Note: the PDK is modified. The flow below ran on ASAP7 with modified .lib files, in which the cells' delays, pin capacitances and power were randomly rescaled. The results are therefore not those of the original ASAP7. The other PDK files (.lef, .gds, wire RC) are unchanged.

==> config.mk <==
export PLATFORM = asap7
export DESIGN_NAME = ps2_host_tx_flat
export DESIGN_NICKNAME = d
export VERILOG_FILES = /design/src/rtl/ps2_pkg.sv /design/src/rtl/ps2_host_tx_if.sv /design/src/rtl/ps2_clk_filter.sv /design/src/rtl/ps2_host_tx.sv /design/src/flat_wrapper.sv
export SDC_FILE = /design/constraint.sdc
export NUM_CORES = 1
export LEC_CHECK = 0
export BUFFER_PORTS_ARGS = -buffer_cell BUFx2_ASAP7_75t_R
export CORE_UTILIZATION = 50
export CORNER = TC
export CTS_CLUSTER_SIZE = 10
export DETAILED_ROUTE_END_ITERATION = 6
export GPL_TIMING_DRIVEN = 0
export PLACE_DENSITY = 0.65
export RECOVER_POWER = 50
export SYNTH_ARGS = -nofsm -noshare
export SYNTH_HDL_FRONTEND = slang
export SYNTH_HIERARCHICAL = 1
export SYNTH_MINIMUM_KEEP_SIZE = 0
export SYNTH_SLANG_ARGS = --single-unit
export TC_NLDM_LIB_FILES = /design/modified/asap7sc7p5t_AO_RVT_TT_nldm_211120.lib /design/modified/asap7sc7p5t_INVBUF_RVT_TT_nldm_220122.lib /design/modified/asap7sc7p5t_OA_RVT_TT_nldm_211120.lib /design/modified/asap7sc7p5t_SIMPLE_RVT_TT_nldm_211120.lib /design/modified/asap7sc7p5t_SEQ_RVT_TT_nldm_220123.lib
==> constraint.sdc <==
# times in ps, capacitances in fF
create_clock -name clk -period 850 [get_ports clk]
set_input_delay 170 -clock clk [delete_from_list [all_inputs] [get_ports clk]]
set_output_delay 170 -clock clk [all_outputs]
set_load 10 [all_outputs]
==> src/rtl/ps2_pkg.sv <==
// Shared PS/2 definitions: transmitter states, frame size, command bytes and frame builder.
package ps2_pkg;

  typedef enum logic [2:0] {
    IDLE,
    INHIBIT,
    RTS,
    SHIFT,
    ACK,
    WAIT_IDLE
  } state_e;

  localparam int FRAME_BITS = 10;

  localparam logic [7:0] PS2_CMD_SET_LED = 8'hED;
  localparam logic [7:0] PS2_CMD_ENABLE  = 8'hF4;
  localparam logic [7:0] PS2_CMD_RESET   = 8'hFF;
  localparam logic [7:0] PS2_ACK         = 8'hFA;

  // Wire order after the start bit: data LSB first, odd parity, stop.
  function automatic logic [FRAME_BITS-1:0] ps2_frame(input logic [7:0] d);
    return {1'b1, ~^d, d};
  endfunction

endpackage

==> src/rtl/ps2_host_tx_if.sv <==
// CPU-side request/status bundle of the PS/2 host transmitter.
interface ps2_host_tx_if;
  logic       wr;
  logic [7:0] din;
  logic       busy;
  logic       done;
  logic       err;

  modport master (output wr, din, input busy, done, err);
  modport slave  (input wr, din, output busy, done, err);
endinterface

==> src/rtl/ps2_clk_filter.sv <==
// PS/2 pin synchronizer with ps2c falling-edge strobe.
// Define PS2_TX_FILTER_EN to require FILTER_LEN stable cycles before a ps2c level is accepted.
module ps2_clk_filter #(
  parameter int FILTER_LEN = 8
) (
  input  logic clk,
  input  logic rst,
  input  logic ps2c,
  input  logic ps2d,
  output logic ps2c_s,
  output logic ps2d_s,
  output logic fall
);

  if (FILTER_LEN < 1) begin : g_len_chk
    $error("FILTER_LEN must be at least 1");
  end

  logic [1:0] c_sync_q;
  logic [1:0] d_sync_q;
  logic       c_prev_q;
  logic       c_lvl;

  // Idle bus is high, so reset the sync chain high to avoid a false fall.
  always_ff @(posedge clk) begin
    if (rst) begin
      c_sync_q <= 2'b11;
      d_sync_q <= 2'b11;
      c_prev_q <= 1'b1;
    end else begin
      c_sync_q <= {c_sync_q[0], ps2c};
      d_sync_q <= {d_sync_q[0], ps2d};
      c_prev_q <= c_lvl;
    end
  end

`ifdef PS2_TX_FILTER_EN
  localparam int CW = $clog2(FILTER_LEN + 1);

  logic [CW-1:0] cnt_q, cnt_d;
  logic          lvl_q, lvl_d;

  always_comb begin
    cnt_d = '0;
    lvl_d = lvl_q;
    if (c_sync_q[1] != lvl_q) begin
      if (cnt_q == CW'(FILTER_LEN - 1)) lvl_d = c_sync_q[1];
      else                              cnt_d = cnt_q + 1'b1;
    end
  end

  always_ff @(posedge clk) begin
    if (rst) begin
      cnt_q <= '0;
      lvl_q <= 1'b1;
    end else begin
      cnt_q <= cnt_d;
      lvl_q <= lvl_d;
    end
  end

  assign c_lvl = lvl_q;
`else
  assign c_lvl = c_sync_q[1];
`endif

  assign ps2c_s = c_lvl;
  assign ps2d_s = d_sync_q[1];
  assign fall   = c_prev_q & ~c_lvl;

endmodule

==> src/rtl/ps2_host_tx.sv <==
// PS/2 host-to-device command transmitter: inhibit, request-to-send, clocked-out frame, ack check.
// Optional ps2c glitch filter enabled by defining PS2_TX_FILTER_EN.
module ps2_host_tx
  import ps2_pkg::*;
#(
  parameter int INHIBIT_CYCLES = 5000,
  parameter int TIMEOUT_CYCLES = 750000,
  parameter int FILTER_LEN     = 8
) (
  input  logic           clk,
  input  logic           rst,
  input  logic           ps2c,
  input  logic           ps2d,
  output logic           ps2c_oe,
  output logic           ps2d_oe,
  ps2_host_tx_if.slave   bus
);

  localparam int IW = $clog2(INHIBIT_CYCLES + 1);
  localparam int TW = $clog2(TIMEOUT_CYCLES + 1);
  localparam int BW = $clog2(FRAME_BITS);

  state_e                state_q, state_d;
  logic [FRAME_BITS-1:0] frame_q, frame_d;
  logic [BW-1:0]         bit_q, bit_d;
  logic [IW-1:0]         inh_q, inh_d;
  logic [TW-1:0]         to_q, to_d;
  logic                  ps2d_oe_q, ps2d_oe_d;
  logic                  done_c, err_c;
  logic                  ps2c_s, ps2d_s, fall;
  logic                  to_run;

  ps2_clk_filter #(.FILTER_LEN(FILTER_LEN)) u_filt (
    .clk    (clk),
    .rst    (rst),
    .ps2c   (ps2c),
    .ps2d   (ps2d),
    .ps2c_s (ps2c_s),
    .ps2d_s (ps2d_s),
    .fall   (fall)
  );

  assign to_run = (state_q inside {SHIFT, ACK, WAIT_IDLE});

  always_comb begin
    state_d   = state_q;
    frame_d   = frame_q;
    bit_d     = bit_q;
    inh_d     = inh_q;
    to_d      = to_q;
    ps2d_oe_d = ps2d_oe_q;
    done_c    = 1'b0;
    err_c     = 1'b0;

    if (to_run && to_q != TW'(TIMEOUT_CYCLES)) to_d = to_q + 1'b1;

    unique case (state_q)
      IDLE: if (bus.wr) begin
        frame_d = ps2_frame(bus.din);
        bit_d   = '0;
        inh_d   = '0;
        to_d    = '0;
        state_d = INHIBIT;
      end
      INHIBIT: begin
        if (inh_q == IW'(INHIBIT_CYCLES - 1)) begin
          ps2d_oe_d = 1'b1;
          state_d   = RTS;
        end else begin
          inh_d = inh_q + 1'b1;
        end
      end
      RTS: begin
        to_d    = '0;
        state_d = SHIFT;
      end
      // The device samples data on its rising edge, so each fall drives the next bit.
      SHIFT: if (fall) begin
        ps2d_oe_d = ~frame_q[bit_q];
        if (bit_q == BW'(FRAME_BITS - 1)) state_d = ACK;
        else                              bit_d   = bit_q + 1'b1;
      end
      ACK: if (fall) begin
        if (ps2d_s) begin
          err_c   = 1'b1;
          state_d = IDLE;
        end else begin
          state_d = WAIT_IDLE;
        end
      end
      WAIT_IDLE: if (ps2c_s && ps2d_s) begin
        done_c  = 1'b1;
        state_d = IDLE;
      end
      default: state_d = IDLE;
    endcase

    if (to_run && to_q == TW'(TIMEOUT_CYCLES)) begin
      ps2d_oe_d = 1'b0;
      done_c    = 1'b0;
      err_c     = 1'b1;
      state_d   = IDLE;
    end
  end

  always_ff @(posedge clk) begin
    if (rst) begin
      state_q   <= IDLE;
      bit_q     <= '0;
      inh_q     <= '0;
      to_q      <= '0;
      ps2d_oe_q <= 1'b0;
    end else begin
      state_q   <= state_d;
      bit_q     <= bit_d;
      inh_q     <= inh_d;
      to_q      <= to_d;
      ps2d_oe_q <= ps2d_oe_d;
    end
  end

  always_ff @(posedge clk) begin
    frame_q <= frame_d;
  end

  assign ps2c_oe  = (state_q inside {INHIBIT, RTS});
  assign ps2d_oe  = ps2d_oe_q;
  assign bus.busy = (state_q != IDLE);
  // A reset cycle abandons the transaction silently.
  assign bus.done = done_c & ~rst;
  assign bus.err  = err_c & ~rst;

endmodule

==> src/flat_wrapper.sv <==
// flat-port wrapper written by rule: the top's interface ports become plain ports
module ps2_host_tx_flat import ps2_pkg::*;
#(
  parameter int INHIBIT_CYCLES = 5000,
  parameter int TIMEOUT_CYCLES = 750000,
  parameter int FILTER_LEN     = 8
)
  (clk, rst, ps2c, ps2d, ps2c_oe, ps2d_oe, bus_wr, bus_din, bus_busy, bus_done, bus_err);
  ps2_host_tx_if bus_i ();
  input  logic clk;
  input  logic rst;
  input  logic ps2c;
  input  logic ps2d;
  output logic ps2c_oe;
  output logic ps2d_oe;
  input wire logic [$bits(bus_i.wr)-1:0] bus_wr;
  input wire logic [$bits(bus_i.din)-1:0] bus_din;
  output wire logic [$bits(bus_i.busy)-1:0] bus_busy;
  output wire logic [$bits(bus_i.done)-1:0] bus_done;
  output wire logic [$bits(bus_i.err)-1:0] bus_err;
  assign bus_i.wr = bus_wr;
  assign bus_i.din = bus_din;
  assign bus_busy = bus_i.busy;
  assign bus_done = bus_i.done;
  assign bus_err = bus_i.err;
  ps2_host_tx #(.INHIBIT_CYCLES(INHIBIT_CYCLES), .TIMEOUT_CYCLES(TIMEOUT_CYCLES), .FILTER_LEN(FILTER_LEN)) u_core (.clk(clk), .rst(rst), .ps2c(ps2c), .ps2d(ps2d), .ps2c_oe(ps2c_oe), .ps2d_oe(ps2d_oe), .bus(bus_i));
endmodule
==> asap7_excerpts/config.mk <==
# Some lines of asap7/config.mk
# A value set with ?= is a default, which the design's own settings replace.
export DONT_USE_CELLS          = *x1p*_ASAP7* *xp*_ASAP7*
export DONT_USE_CELLS          += SDF* ICG*
export MIN_ROUTING_LAYER       ?= M2
export MIN_CLK_ROUTING_LAYER   ?= M4
export MAX_ROUTING_LAYER       ?= M7
==> asap7_excerpts/tech.lef <==
# Some lines of asap7/lef/asap7_tech_1x_201209.lef
LAYER M1
  TYPE ROUTING ;
  DIRECTION VERTICAL ;
  PITCH 0.036 ;
  WIDTH 0.018 ;
END M1
LAYER M2
  TYPE ROUTING ;
  DIRECTION HORIZONTAL ;
  WIDTH 0.018 ;
  PITCH 0.045 0.036 ;
END M2
LAYER M3
  TYPE ROUTING ;
  DIRECTION VERTICAL ;
  PITCH 0.036 ;
  WIDTH 0.018 ;
END M3
LAYER M4
  TYPE ROUTING ;
  DIRECTION HORIZONTAL ;
  PITCH 0.048 ;
  WIDTH 0.024 ;
END M4
LAYER M5
  TYPE ROUTING ;
  DIRECTION VERTICAL ;
  PITCH 0.048 ;
  WIDTH 0.024 ;
END M5
LAYER M6
  TYPE ROUTING ;
  DIRECTION HORIZONTAL ;
  PITCH 0.064 ;
  WIDTH 0.032 ;
END M6
LAYER M7
  TYPE ROUTING ;
  DIRECTION VERTICAL ;
  PITCH 0.064 ;
  WIDTH 0.032 ;
  TYPE ROUTING ;
  DIRECTION VERTICAL ;
END M7
# Some lines of asap7/lef/asap7sc7p5t_28_R_1x_220121a.lef
SITE asap7sc7p5t
  CLASS CORE ;
  SIZE 0.054 BY 0.270 ;
END asap7sc7p5t
==> asap7_excerpts/setRC.tcl <==
# Some lines of asap7/setRC.tcl
# kohm/um and fF/um, for estimates until the routed wires are extracted.
set_layer_rc -layer M2 -resistance 4.62311E-02 -capacitance 1.84542E-01
set_layer_rc -layer M3 -resistance 3.63251E-02 -capacitance 1.53955E-01
set_layer_rc -layer M4 -resistance 2.03083E-02 -capacitance 1.89434E-01
set_layer_rc -layer M5 -resistance 1.93005E-02 -capacitance 1.71593E-01
set_layer_rc -layer M6 -resistance 1.18619E-02 -capacitance 1.76146E-01
set_layer_rc -layer M7 -resistance 1.25311E-02 -capacitance 1.47030E-01
set_wire_rc -signal -resistance 3.23151E-02 -capacitance 1.73323E-01
set_wire_rc -clock -resistance 5.13971E-02 -capacitance 1.44549E-01
==> asap7_excerpts/modified/cells.lib <==
/* modified .lib: these are not the original PDK's values */
/* An excerpt, not the whole library; the values are the modified ones that the flow read. Cells:
   for some kinds of gate, the type with the most total area after synthesis (run 1). It also covers
   part of the worst setup path after synthesis (run 1). Some of that path's arcs have their delay
   table, with only the index points near the path's slews and loads. The other tables are samples,
   cut to their first index points. All files have the units and conditions of the first. Everything
   else is left out. */
/* /design/modified/asap7sc7p5t_AO_RVT_TT_nldm_211120.lib (modified) */
library (asap7sc7p5t_AO_RVT_TT_nldm_211120) {
  delay_model : table_lookup;
  capacitive_load_unit (1,ff);
  leakage_power_unit : "1pW";
  time_unit : "1ps";
  voltage_unit : "1V";
  nom_voltage : 0.7;
  lu_table_template (delay_template_7x7_x1) {
    variable_1 : input_net_transition;
    variable_2 : total_output_net_capacitance;
  }
  cell (AO21x1_ASAP7_75t_R) {
    area : 0.08748;
    leakage_power () {
      value : 98.2797;
    }
    pin (Y) {
      direction : output;
      function : "(A1 * A2) + (B)";
      timing () {
        related_pin : "A1";
        timing_sense : positive_unate;
        timing_type : combinational;
        cell_rise (delay_template_7x7_x1) {
          index_1 ("5, 10");
          index_2 ("0.72, 1.44, 2.88");
          values ( \
            "21.5405, 25.7683, 33.4508", \
            "22.9718, 27.1976, 34.873" \
          );
        }
      }
    }
    pin (A1) {
      direction : input;
      capacitance : 0.422579;
    }
    pin (A2) {
      direction : input;
      capacitance : 0.433215;
    }
    pin (B) {
      direction : input;
      capacitance : 0.43376;
    }
  }
}
/* /design/modified/asap7sc7p5t_INVBUF_RVT_TT_nldm_220122.lib (modified) */
library (asap7sc7p5t_INVBUF_RVT_TT_nldm_211120) {
  lu_table_template (delay_template_7x7_x1) {
    variable_1 : input_net_transition;
    variable_2 : total_output_net_capacitance;
  }
  cell (BUFx2_ASAP7_75t_R) {
    area : 0.0729;
    leakage_power () {
      value : 113.234;
    }
    pin (Y) {
      direction : output;
      function : "A";
      timing () {
        related_pin : "A";
        timing_sense : positive_unate;
        timing_type : combinational;
        cell_rise (delay_template_7x7_x1) {
          index_1 ("5, 10");
          index_2 ("1.44, 2.88");
          values ( \
            "17.1391, 20.4947", \
            "18.9382, 22.2233" \
          );
        }
      }
    }
    pin (A) {
      direction : input;
      capacitance : 0.486194;
    }
  }
  cell (INVx1_ASAP7_75t_R) {
    area : 0.04374;
    leakage_power () {
      value : 63.9485;
    }
    pin (Y) {
      direction : output;
      function : "!A";
      timing () {
        related_pin : "A";
        timing_sense : negative_unate;
        timing_type : combinational;
        cell_rise (delay_template_7x7_x1) {
          index_1 ("5, 10");
          index_2 ("0.72, 1.44, 2.88");
          values ( \
            "9.18651, 13.0889, 20.7154", \
            "11.5701, 15.4491, 23.0262" \
          );
        }
      }
    }
    pin (A) {
      direction : input;
      capacitance : 0.626127;
    }
  }
}
/* /design/modified/asap7sc7p5t_OA_RVT_TT_nldm_211120.lib (modified) */
library (asap7sc7p5t_OA_RVT_TT_nldm_211120) {
  lu_table_template (delay_template_7x7_x1) {
    variable_1 : input_net_transition;
    variable_2 : total_output_net_capacitance;
  }
  cell (OA211x2_ASAP7_75t_R) {
    area : 0.11664;
    leakage_power () {
      value : 156.862;
    }
    pin (Y) {
      direction : output;
      function : "(A1 * B * C) + (A2 * B * C)";
      timing () {
        related_pin : "A1";
        timing_sense : positive_unate;
        timing_type : combinational;
        cell_rise (delay_template_7x7_x1) {
          index_1 ("5, 10, 20");
          index_2 ("1.44, 2.88, 5.76");
          values ( \
            "42.4602, 49.2175, 60.4996", \
            "44.7344, 51.5002, 62.7689", \
            "49.7298, 56.4712, 67.7066" \
          );
        }
      }
    }
    pin (A1) {
      direction : input;
      capacitance : 0.522258;
    }
    pin (A2) {
      direction : input;
      capacitance : 0.553092;
    }
    pin (B) {
      direction : input;
      capacitance : 0.421379;
    }
    pin (C) {
      direction : input;
      capacitance : 0.432766;
    }
  }
}
/* /design/modified/asap7sc7p5t_SIMPLE_RVT_TT_nldm_211120.lib (modified) */
library (asap7sc7p5t_SIMPLE_RVT_TT_nldm_211120) {
  lu_table_template (delay_template_7x7_x1) {
    variable_1 : input_net_transition;
    variable_2 : total_output_net_capacitance;
  }
  power_lut_template (power_template_7x7_x1) {
    variable_1 : input_transition_time;
    variable_2 : total_output_net_capacitance;
  }
  cell (AND3x1_ASAP7_75t_R) {
    area : 0.08748;
    leakage_power () {
      value : 116.882;
    }
    pin (Y) {
      direction : output;
      function : "(A * B * C)";
      internal_power () {
        related_pin : "C";
        rise_power (power_template_7x7_x1) {
          index_1 ("5, 10");
          index_2 ("0.72, 1.44, 2.88");
          values ( \
            "0.103842, 0.108372, 0.11324", \
            "0.100427, 0.104749, 0.109647" \
          );
        }
      }
    }
    pin (A) {
      direction : input;
      capacitance : 0.560267;
    }
    pin (B) {
      direction : input;
      capacitance : 0.525364;
    }
    pin (C) {
      direction : input;
      capacitance : 0.524675;
    }
  }
  cell (AND4x1_ASAP7_75t_R) {
    area : 0.10206;
    pin (Y) {
      direction : output;
      function : "(A * B * C * D)";
      timing () {
        related_pin : "C";
        timing_sense : positive_unate;
        timing_type : combinational;
        cell_rise (delay_template_7x7_x1) {
          index_1 ("20, 40");
          index_2 ("0.72, 1.44");
          values ( \
            "46.041, 52.0121", \
            "50.8536, 56.8807" \
          );
        }
      }
      timing () {
        related_pin : "D";
        timing_sense : positive_unate;
        timing_type : combinational;
        cell_rise (delay_template_7x7_x1) {
          index_1 ("20, 40, 80, 160");
          index_2 ("0.72, 1.44");
          values ( \
            "46.1598, 52.1404", \
            "49.9049, 55.9646", \
            "55.5343, 61.7096", \
            "63.8218, 70.2618" \
          );
        }
        cell_fall (delay_template_7x7_x1) {
          index_1 ("20, 40, 80");
          index_2 ("5.76, 11.52, 23.04");
          values ( \
            "55.6279, 82.6665, 136.512", \
            "64.4208, 91.4904, 145.342", \
            "76.4513, 103.608, 157.473" \
          );
        }
      }
    }
    pin (A) {
      direction : input;
      capacitance : 0.564889;
    }
    pin (B) {
      direction : input;
      capacitance : 0.524895;
    }
    pin (C) {
      direction : input;
      capacitance : 0.521839;
    }
    pin (D) {
      direction : input;
      capacitance : 0.53939;
    }
  }
  cell (NAND2x1_ASAP7_75t_R) {
    area : 0.08748;
    leakage_power () {
      value : 115.869;
    }
    pin (Y) {
      direction : output;
      function : "(!A) + (!B)";
      timing () {
        related_pin : "A";
        timing_sense : negative_unate;
        timing_type : combinational;
        cell_rise (delay_template_7x7_x1) {
          index_1 ("5, 10");
          index_2 ("0.72, 1.44, 2.88");
          values ( \
            "9.96202, 12.8076, 18.3579", \
            "11.6088, 14.5478, 20.0796" \
          );
        }
      }
      internal_power () {
        related_pin : "B";
        rise_power (power_template_7x7_x1) {
          index_1 ("5, 10, 20");
          index_2 ("0.72, 1.44");
          values ( \
            "0.162872, 0.169351", \
            "0.156464, 0.16154", \
            "0.150126, 0.153988" \
          );
        }
      }
    }
    pin (A) {
      direction : input;
      capacitance : 0.861459;
    }
    pin (B) {
      direction : input;
      capacitance : 0.861588;
    }
  }
  cell (NOR2x1_ASAP7_75t_R) {
    area : 0.08748;
    leakage_power () {
      value : 103.399;
    }
    pin (Y) {
      direction : output;
      function : "(!A * !B)";
      timing () {
        related_pin : "B";
        timing_sense : negative_unate;
        timing_type : combinational;
        cell_fall (delay_template_7x7_x1) {
          index_1 ("20, 40, 80");
          index_2 ("1.44, 2.88, 5.76");
          values ( \
            "21.3611, 28.6085, 42.1906", \
            "28.1871, 37.7342, 52.4071", \
            "37.3831, 50.5503, 70.1317" \
          );
        }
      }
    }
    pin (A) {
      direction : input;
      capacitance : 0.720979;
    }
    pin (B) {
      direction : input;
      capacitance : 0.73237;
    }
  }
  cell (OR3x1_ASAP7_75t_R) {
    area : 0.08748;
    leakage_power () {
      value : 94.835;
    }
    pin (Y) {
      direction : output;
      function : "(A) + (B) + (C)";
      timing () {
        related_pin : "A";
        timing_sense : positive_unate;
        timing_type : combinational;
        cell_rise (delay_template_7x7_x1) {
          index_1 ("5, 10");
          index_2 ("0.72, 1.44");
          values ( \
            "12.9056, 15.874", \
            "14.531, 17.4939" \
          );
        }
      }
    }
    pin (A) {
      direction : input;
      capacitance : 0.615169;
    }
    pin (B) {
      direction : input;
      capacitance : 0.575184;
    }
    pin (C) {
      direction : input;
      capacitance : 0.575482;
    }
  }
  cell (XNOR2x2_ASAP7_75t_R) {
    area : 0.16038;
    leakage_power () {
      value : 196.326;
    }
    pin (Y) {
      direction : output;
      function : "(A * B) + (!A * !B)";
      timing () {
        related_pin : "A";
        timing_sense : positive_unate;
        timing_type : combinational;
        when : "B";
        cell_rise (delay_template_7x7_x1) {
          index_1 ("5, 10");
          index_2 ("1.44, 2.88");
          values ( \
            "36.6443, 42.8286", \
            "38.5764, 44.7599" \
          );
        }
      }
    }
    pin (A) {
      direction : input;
      capacitance : 0.690585;
    }
    pin (B) {
      direction : input;
      capacitance : 0.667647;
    }
  }
}
/* /design/modified/asap7sc7p5t_SEQ_RVT_TT_nldm_220123.lib (modified) */
library (asap7sc7p5t_SEQ_RVT_TT_nldm_220123) {
  lu_table_template (delay_template_7x7) {
    variable_1 : input_net_transition;
    variable_2 : total_output_net_capacitance;
  }
  power_lut_template (passive_power_template_7x1) {
    variable_1 : input_transition_time;
  }
  cell (DFFHQNx1_ASAP7_75t_R) {
    area : 0.2916;
    leakage_power () {
      value : 225.142;
    }
    pin (QN) {
      direction : output;
      function : "IQN";
      timing () {
        related_pin : "CLK";
        timing_sense : non_unate;
        timing_type : rising_edge;
        cell_rise (delay_template_7x7) {
          index_1 ("5, 10");
          index_2 ("2.88, 5.76");
          values ( \
            "96.1088, 117.534", \
            "98.8988, 120.321" \
          );
        }
      }
    }
    pin (CLK) {
      direction : input;
      capacitance : 0.375041;
      internal_power () {
        when : "(!D * !QN)";
        fall_power (passive_power_template_7x1) {
          index_1 ("5, 10, 20");
          values ( \
            "0.717296, 0.713006, 0.705632" \
          );
        }
      }
    }
    pin (D) {
      direction : input;
      capacitance : 0.441469;
    }
    ff (IQN,IQNN) {
      clocked_on : "CLK";
      next_state : "!D";
    }
  }
}
Results with the modified .lib:
The excerpt's cells in the synthesized netlist (run 1)
{"lib_cell": "DFFHQNx1", "n": 55, "total_area_um2": 16.038}
{"lib_cell": "AND3x1", "n": 28, "total_area_um2": 2.449}
{"lib_cell": "NAND2x1", "n": 26, "total_area_um2": 2.274}
{"lib_cell": "OR3x1", "n": 22, "total_area_um2": 1.925}
{"lib_cell": "AO21x1", "n": 19, "total_area_um2": 1.662}
{"lib_cell": "NOR2x1", "n": 19, "total_area_um2": 1.662}
{"lib_cell": "BUFx2", "n": 22, "total_area_um2": 1.604}
{"lib_cell": "XNOR2x2", "n": 9, "total_area_um2": 1.443}
{"lib_cell": "OA211x2", "n": 11, "total_area_um2": 1.283}
{"lib_cell": "INVx1", "n": 20, "total_area_um2": 0.875}
{"lib_cell": "AND4x1", "n": 7, "total_area_um2": 0.714}
{"lib_cell": "types not in the excerpt (26)", "n": 101, "total_area_um2": 11.387}
{"lib_cell": "all cells", "n": 339, "total_area_um2": 43.317}

Cell delays on the worst setup path before layout (run 1)
No wires, ideal clock.
{"block": "synth_path_start", "path_type": "register to output", "launch_clock_arrival_ps": 0.0}
{"lib_cell": "DFFHQNx1", "arc": "CLK -> QN", "edges": "rise -> rise", "in_slew_ps": 0.0, "fanout": 6, "output_load_fF": 3.88, "cell_delay_ps": 100.7, "out_arrival_ps": 100.7}
{"lib_cell": "AND4x1", "arc": "D -> Y", "edges": "rise -> rise", "in_slew_ps": 73.0, "fanout": 1, "output_load_fF": 0.52, "cell_delay_ps": 52.9, "out_arrival_ps": 153.6}
{"lib_cell": "AND4x1", "arc": "C -> Y", "edges": "rise -> rise", "in_slew_ps": 20.0, "fanout": 2, "output_load_fF": 0.89, "cell_delay_ps": 47.5, "out_arrival_ps": 201.1}
{"lib_cell": "AND4x1", "arc": "D -> Y", "edges": "rise -> rise", "in_slew_ps": 25.1, "fanout": 2, "output_load_fF": 1.36, "cell_delay_ps": 52.4, "out_arrival_ps": 253.5}
{"lib_cell": "NOR2x1", "arc": "B -> Y", "edges": "rise -> fall", "in_slew_ps": 29.3, "fanout": 5, "output_load_fF": 2.72, "cell_delay_ps": 31.9, "out_arrival_ps": 285.4}
{"lib_cell": "AND4x1", "arc": "D -> Y", "edges": "fall -> fall", "in_slew_ps": 37.3, "fanout": 1, "output_load_fF": 10.00, "cell_delay_ps": 83.2, "out_arrival_ps": 368.6}
{"block": "synth_capture", "arrival_ps": 368.6, "t_required_ps": 680.0, "path_slack_ps": 311.4}

Results with the modified .lib:
==> impl_metrics.tcl, run 1 <==
set metrics [dict create \
    worstPathArrival_ps 491 \
    ir_drop_mv 1.23 \
    syn_to_final_growth_pct 8.58 \
    holdBufCountCts 0 \
    hold_class "reg -> reg" \
    drtPass1Iterations 3 \
    portBuffers 16 \
    reg2reg_slack_ps 380 \
    fmax_mhz 1510 \
    hold_viol 0 \
    grt_remaining_overflow 0 \
    vias_per_cell 6.67 \
    num_antenna_cells 0 \
    totalWireLength_um 687 \
    setup_ws_ps 189 \
    synth-seq-cells 55 \
    cts_buffers 5 \
    drc 0 \
    htree_levels 2 \
    leakagePower_nw 41.0 \
    slew_viol_final 0 \
    tightest_slew_ps 92.1 \
    fin_area_um2 47.0 \
    dieHeight_um 11.3 \
    core_um2 84.8 \
    pin_count 18 \
    antenna_left 0 \
    synthArstFlopShare_pct 0 \
    final_nets 375 \
    via_count 2875 \
    synthCells 339 \
    clkSinkCount 55 \
    cp_max_fo 7 \
    path_class "reg -> out" \
    end_kind "output pin" \
    drt-initial-drc-count 80 \
    grt_max_degree 18 \
    initial_core_util_pct 51.1 \
    drive_gt1_share_pct 33.1 \
    clkLatencyLatePin_ps 56 \
    synth_nets 352 \
    grt_usage_pct 6.90 \
    fin_skew_ps 5.88 \
    postCtsSetupRepairBufs 0 \
    synth.distinct_cells 37 \
    yosys_warnings 34 \
    rsz0062_at_grt "false" \
    ys_seq_area_share_pct 37.0 \
    drv_cap 0 \
    grt_pass1_wl_mm 1.15 \
    wl_per_cell_um 1.59 \
    placementRows 34 \
    die_area_um2 128 \
    dpl.hpwl_um 510 \
    status "completed" \
    startpoint_type "flop" \
    dp_slack_ps 284 \
    cp.required_ps 680 \
    cts_root_buf "BUFx2" \
    clkTransAtPathRegs_ps 45 \
    fin_crit_sh_pct 77.8 \
    ys.flop_type "DFFHQNx1" \
    syn_area_per_cell_um2 0.128 \
    timing.setup.tns_ps 0 \
    clk_path_buf_depth 2 \
    grt_pass1_vias 2742 \
    netlist_area_um2 43.3 \
    placed_cell_area_um2 46.5 \
    slew_headroom_pct 71.2 \
    cts_resized 0 \
    die_x_um 11.3 \
    cts_tree "built" \
    setup_viol 0 \
    gp_congestion 0.508 \
    period_minus_slack_ps 661 \
    powerDensity_nw_per_um2 4870 \
]
==> power by group <==
part | switching, W | internal [W] | total, W
Sequential | 0.00000554 | 0.000116 | 0.000121
Clock | 0.0000215 | 0.00000955 | 0.0000310
Combinational | 0.0000423 | 0.0000344 | 0.0000768
==> per-stage QoR <==
step	total power [W]	utilization (%)	instances	hold WS, ps
floorplan	0.000194	-	339	66.7
finish	0.000229	55.5	431	66.2
global route	0.000237	55.5	431	68.1
CTS	0.000232	55.7	431	66.6
global placement	0.000204	54.8	423	67.8
detailed placement	0.000204	54.8	423	68.3
==> per-layer routing <==
layer  track usage, %  routed length, µm
M2               17.6                315
M7                  0                  0
M3               13.2                329
M5               1.17                 11
M6                  0                  0
M4               1.64                 30
==> final cells by class <==
cell class	instances	area [µm²]
Clock buffer	6	0.569
Sequential cell	55	16.0
Fill cell	488	37.7
Tap cell	68	1.98
Multi-Input combinational cell	235	24.1
Clock inverter	2	0.160
Buffer	25	1.91
Inverter	24	1.11
Timing Repair Buffer	16	1.17
==> cells in the final DEF, fill, tap and decap left out, types with 2 or more instances in the layout <==
cell,Yosys,final
AND3x1,28,29
AND4x1,7,7
INVx4,1,2
XOR2x1,4,4
XOR2x2,4,4
INVx1,20,22
BUFx2,22,44
OR4x1,11,11
OR3x1,22,22
OA21x2,9,9
OR5x1,4,4
OR2x2,14,14
AOI21x1,4,4
AND5x1,3,3
NAND2x1,26,26
AND2x2,16,16
DFFHQNx1,55,55
NOR2x1,19,19
AO21x1,19,21
OAI21x1,11,11
OA211x2,11,11
XNOR2x2,9,9
NOR3x1,2,2
==> registers in the layout (all words and copies together) (netlist names), 2 cells and up <==
register                cells
u_core/to_q                20
u_core/inh_q               13
u_core/frame_q              9
u_core/bit_q                4
u_core/state_q              3
u_core/u_filt/c_sync_q      2
u_core/u_filt/d_sync_q      2
==> cells by family (layout without fill, tap and decap cells) <==
logic type	after synthesis	count (layout)	share of synthesized area, %
AOI/OAI and AO/OA	61	61	15.3
xor gates and xnor gates	18	18	6.83
buffers and inverters	49	73	7.24
DFF	55	55	37.0
and+or+nand+nor	156	156	33.6
==> path summary, 6_finish.rpt <==
| kind | start | end | cells after the start |
|---|---|---|---|
| max reg2reg | u_core/state_q[2]$_SDFFE_PP0P_ | u_core/to_q[8]$_SDFF_PP0_ | 8 |
| min | u_core/u_filt/c_sync_q[0]$_SDFF_PP1_ | u_core/u_filt/c_sync_q[1]$_SDFF_PP1_ | 1 |
| min reg2reg | u_core/u_filt/c_sync_q[0]$_SDFF_PP1_ | u_core/u_filt/c_sync_q[1]$_SDFF_PP1_ | 1 |
| max | u_core/state_q[2]$_SDFFE_PP0P_ | bus_done | 7 |
==> cells in the mapped netlist, types with 4 or more instances <==
cell type	n	share of area, %
DFFHQNx1	55	37
AND3x1	28	5.7
NAND2x1	26	5.3
BUFx2	22	3.7
OR3x1	22	4.4
INVx1	20	2.0
AO21x1	19	3.8
NOR2x1	19	3.8
AND2x2	16	3.2
OR2x2	14	2.8
OA211x2	11	3.0
OAI21x1	11	3.0
OR4x1	11	2.6
OA21x2	9	2.1
XNOR2x2	9	3.3
AND4x1	7	1.6
AOI21x1	4	1.1
OR5x1	4	1.1
XOR2x1	4	1.6
XOR2x2	4	1.5
==> critical path, cell delays in order (launching register included) <==
cell	delay (ps)
DFFHQNx1	127
INVx1	62
OR3x1	54
NAND2x1	16
AND4x1	51
NOR2x1	41
AND4x1	44
BUFx2	37
Note: power is estimated with default switching activity, not from simulation.
==> run 2: changes to the inputs <==
- PLACE_DENSITY: 0.65 -> 0.68
- clock period: 850 -> 580 ps (I/O delays scaled with it)
Results with the modified .lib:
==> impl_metrics.tcl, run 2 (same netlist as run 1, synthesis figures left out) <==
set metrics [dict create \
    status "completed" \
    fmax_mhz 1780 \
    timing.setup.tns_ps 0 \
    startpoint_type "flop" \
    dieHeight_um 11.3 \
    syn_to_final_growth_pct 10.1 \
    worstPathArrival_ps 445 \
    fin_util_pct 56.3 \
    grt_remaining_overflow 0 \
    die_x_um 11.3 \
    slew_headroom_pct 71.3 \
    end_kind "output pin" \
    tightest_slew_ps 91.8 \
    antenna_left 0 \
    ir_drop_mv 1.86 \
    htree_levels 2 \
    drtPass1Iterations 3 \
    gp_congestion 0.522 \
    dpl.hpwl_um 505 \
    fin_cells 438 \
    clkTransAtPathRegs_ps 42 \
    core_um2 84.8 \
    hold_class "in -> reg" \
    clkSinkCount 55 \
    fin_crit_sh_pct 96.7 \
    drc 0 \
    cp_max_fo 5 \
    grt_pass1_wl_mm 1.14 \
    leakagePower_nw 42.6 \
    totalWireLength_um 685 \
    drv_cap 0 \
    clk_path_buf_depth 2 \
    die_area_um2 128 \
    pin_count 18 \
    period_minus_slack_ps 561 \
    register_area_um2 16.1 \
    cts_tree "built" \
    vias_per_cell 6.57 \
    final_nets 383 \
    drive_gt1_share_pct 35.9 \
    grt_max_degree 17 \
    multiInputGateArea_um2 24.1 \
    setup_viol 0 \
    hold_viol 0 \
    layout_common_cells "DFFHQNx1 (54), BUFx2 (43), AND3x1 (28)" \
    drt-initial-drc-count 63 \
    final_common_cell "DFFHQNx1" \
    top_regs "u_core/to_q: 20 flops, u_core/inh_q: 13 flops, u_core/frame_q: 9 flops" \
    fillers 469 \
    via_count 2879 \
    top_register "u_core/to_q" \
    grt_pass1_vias 2721 \
    powerDensity_nw_per_um2 6960 \
    largest_register_ffs 20 \
    cts_buffers 5 \
    path_class "reg -> out" \
    slew_viol_final 0 \
    grt_usage_pct 6.81 \
    cp.required_ps 464 \
    wl_per_cell_um 1.56 \
    initial_core_util_pct 51.1 \
    dp.cells 423 \
    holdBufCountCts 0 \
    portBuffers 16 \
    fin_skew_ps 5.67 \
    placementRows 34 \
    clkLatencyLatePin_ps 55 \
    num_antenna_cells 0 \
    cts_root_buf "BUFx2" \
]
[run 2: cell count changes in the layout (fill, tap and decap cells not counted), moves of 2 or more]
| cell | change |
|---|---|
| INVx3 | +2 |
| AO21x1 | -2 |
| AO21x2 | +2 |
| INVx1 | -2 |
| BUFx3 | +8 |
[run 2: layer usage]
metal	track usage [%]	routed length, µm	vias to the layer above
M5	1.50	13	0
M1	-	-	1211
M4	1.93	36	13
M6	0	0	0
M3	13.4	325	100
M2	16.4	310	1555
M7	0	0	-
[run 2: per-stage QoR]
| step | hold WS, ps | setup slack [ps] | total power [W] | area [µm²] |
|---|---|---|---|---|
| 2_1_floorplan | 66.7 | 95.4 | 0.000285 | 43.3 |
| 3_3_place_gp | 67.4 | 70.8 | 0.000299 | 46.5 |
| 4_1_cts | 59.0 | 0.0866 | 0.000333 | 47.2 |
| 3_5_place_dp | 68.6 | 68.6 | 0.000300 | 46.5 |
| 6_report | 61.3 | 19.2 | 0.000332 | 47.7 |
| 5_1_grt | 55.7 | -0.395 | 0.000343 | 47.7 |
[run 2: final timing paths]
path | slack (ps) | end | start | cells past startpoint
max | 19 | bus_done | u_core/to_q[18]$_SDFF_PP0_ | 6
min | 61 | u_core/u_filt/c_sync_q[0]$_SDFF_PP1_ | ps2c | 2
max reg2reg | 152 | u_core/inh_q[9]$_SDFFE_PP0P_ | u_core/inh_q[4]$_SDFFE_PP0P_ | 7
min reg2reg | 65 | u_core/u_filt/c_sync_q[1]$_SDFF_PP1_ | u_core/u_filt/c_sync_q[0]$_SDFF_PP1_ | 1
[run 2: timing repair]
action                                  CTS  global route
endpoints found under the setup margin    1             1
setup buffers                             2             6
gates resized for setup                   0             1
pin swaps                                 0             0
[run 2: cell type report]
class,count,area share (%)
clock inverter,2,0.306
clock buffer,5,0.764
multi-input combinational,235,50.6
sequential,55,33.7
buffer,25,4.16
timing repair buffer,24,3.91
inverter,24,2.42
tap,68,4.16
[run 2: power breakdown]
group          internal [W]  total (W)  leakage (nW)  switching, W
sequential         0.000170   0.000178          12.0    0.00000798
clock            0.00000821  0.0000382         0.475     0.0000300
combinational     0.0000525   0.000116          30.1     0.0000634
[run 2: critical path, stage by stage (launching register included)]
cell and delay (ps):
DFFHQNx1 105, AND4x1 56, AND4x1 52, AND4x1 56, NOR2x1 38, AND4x1 43, BUFx2 37
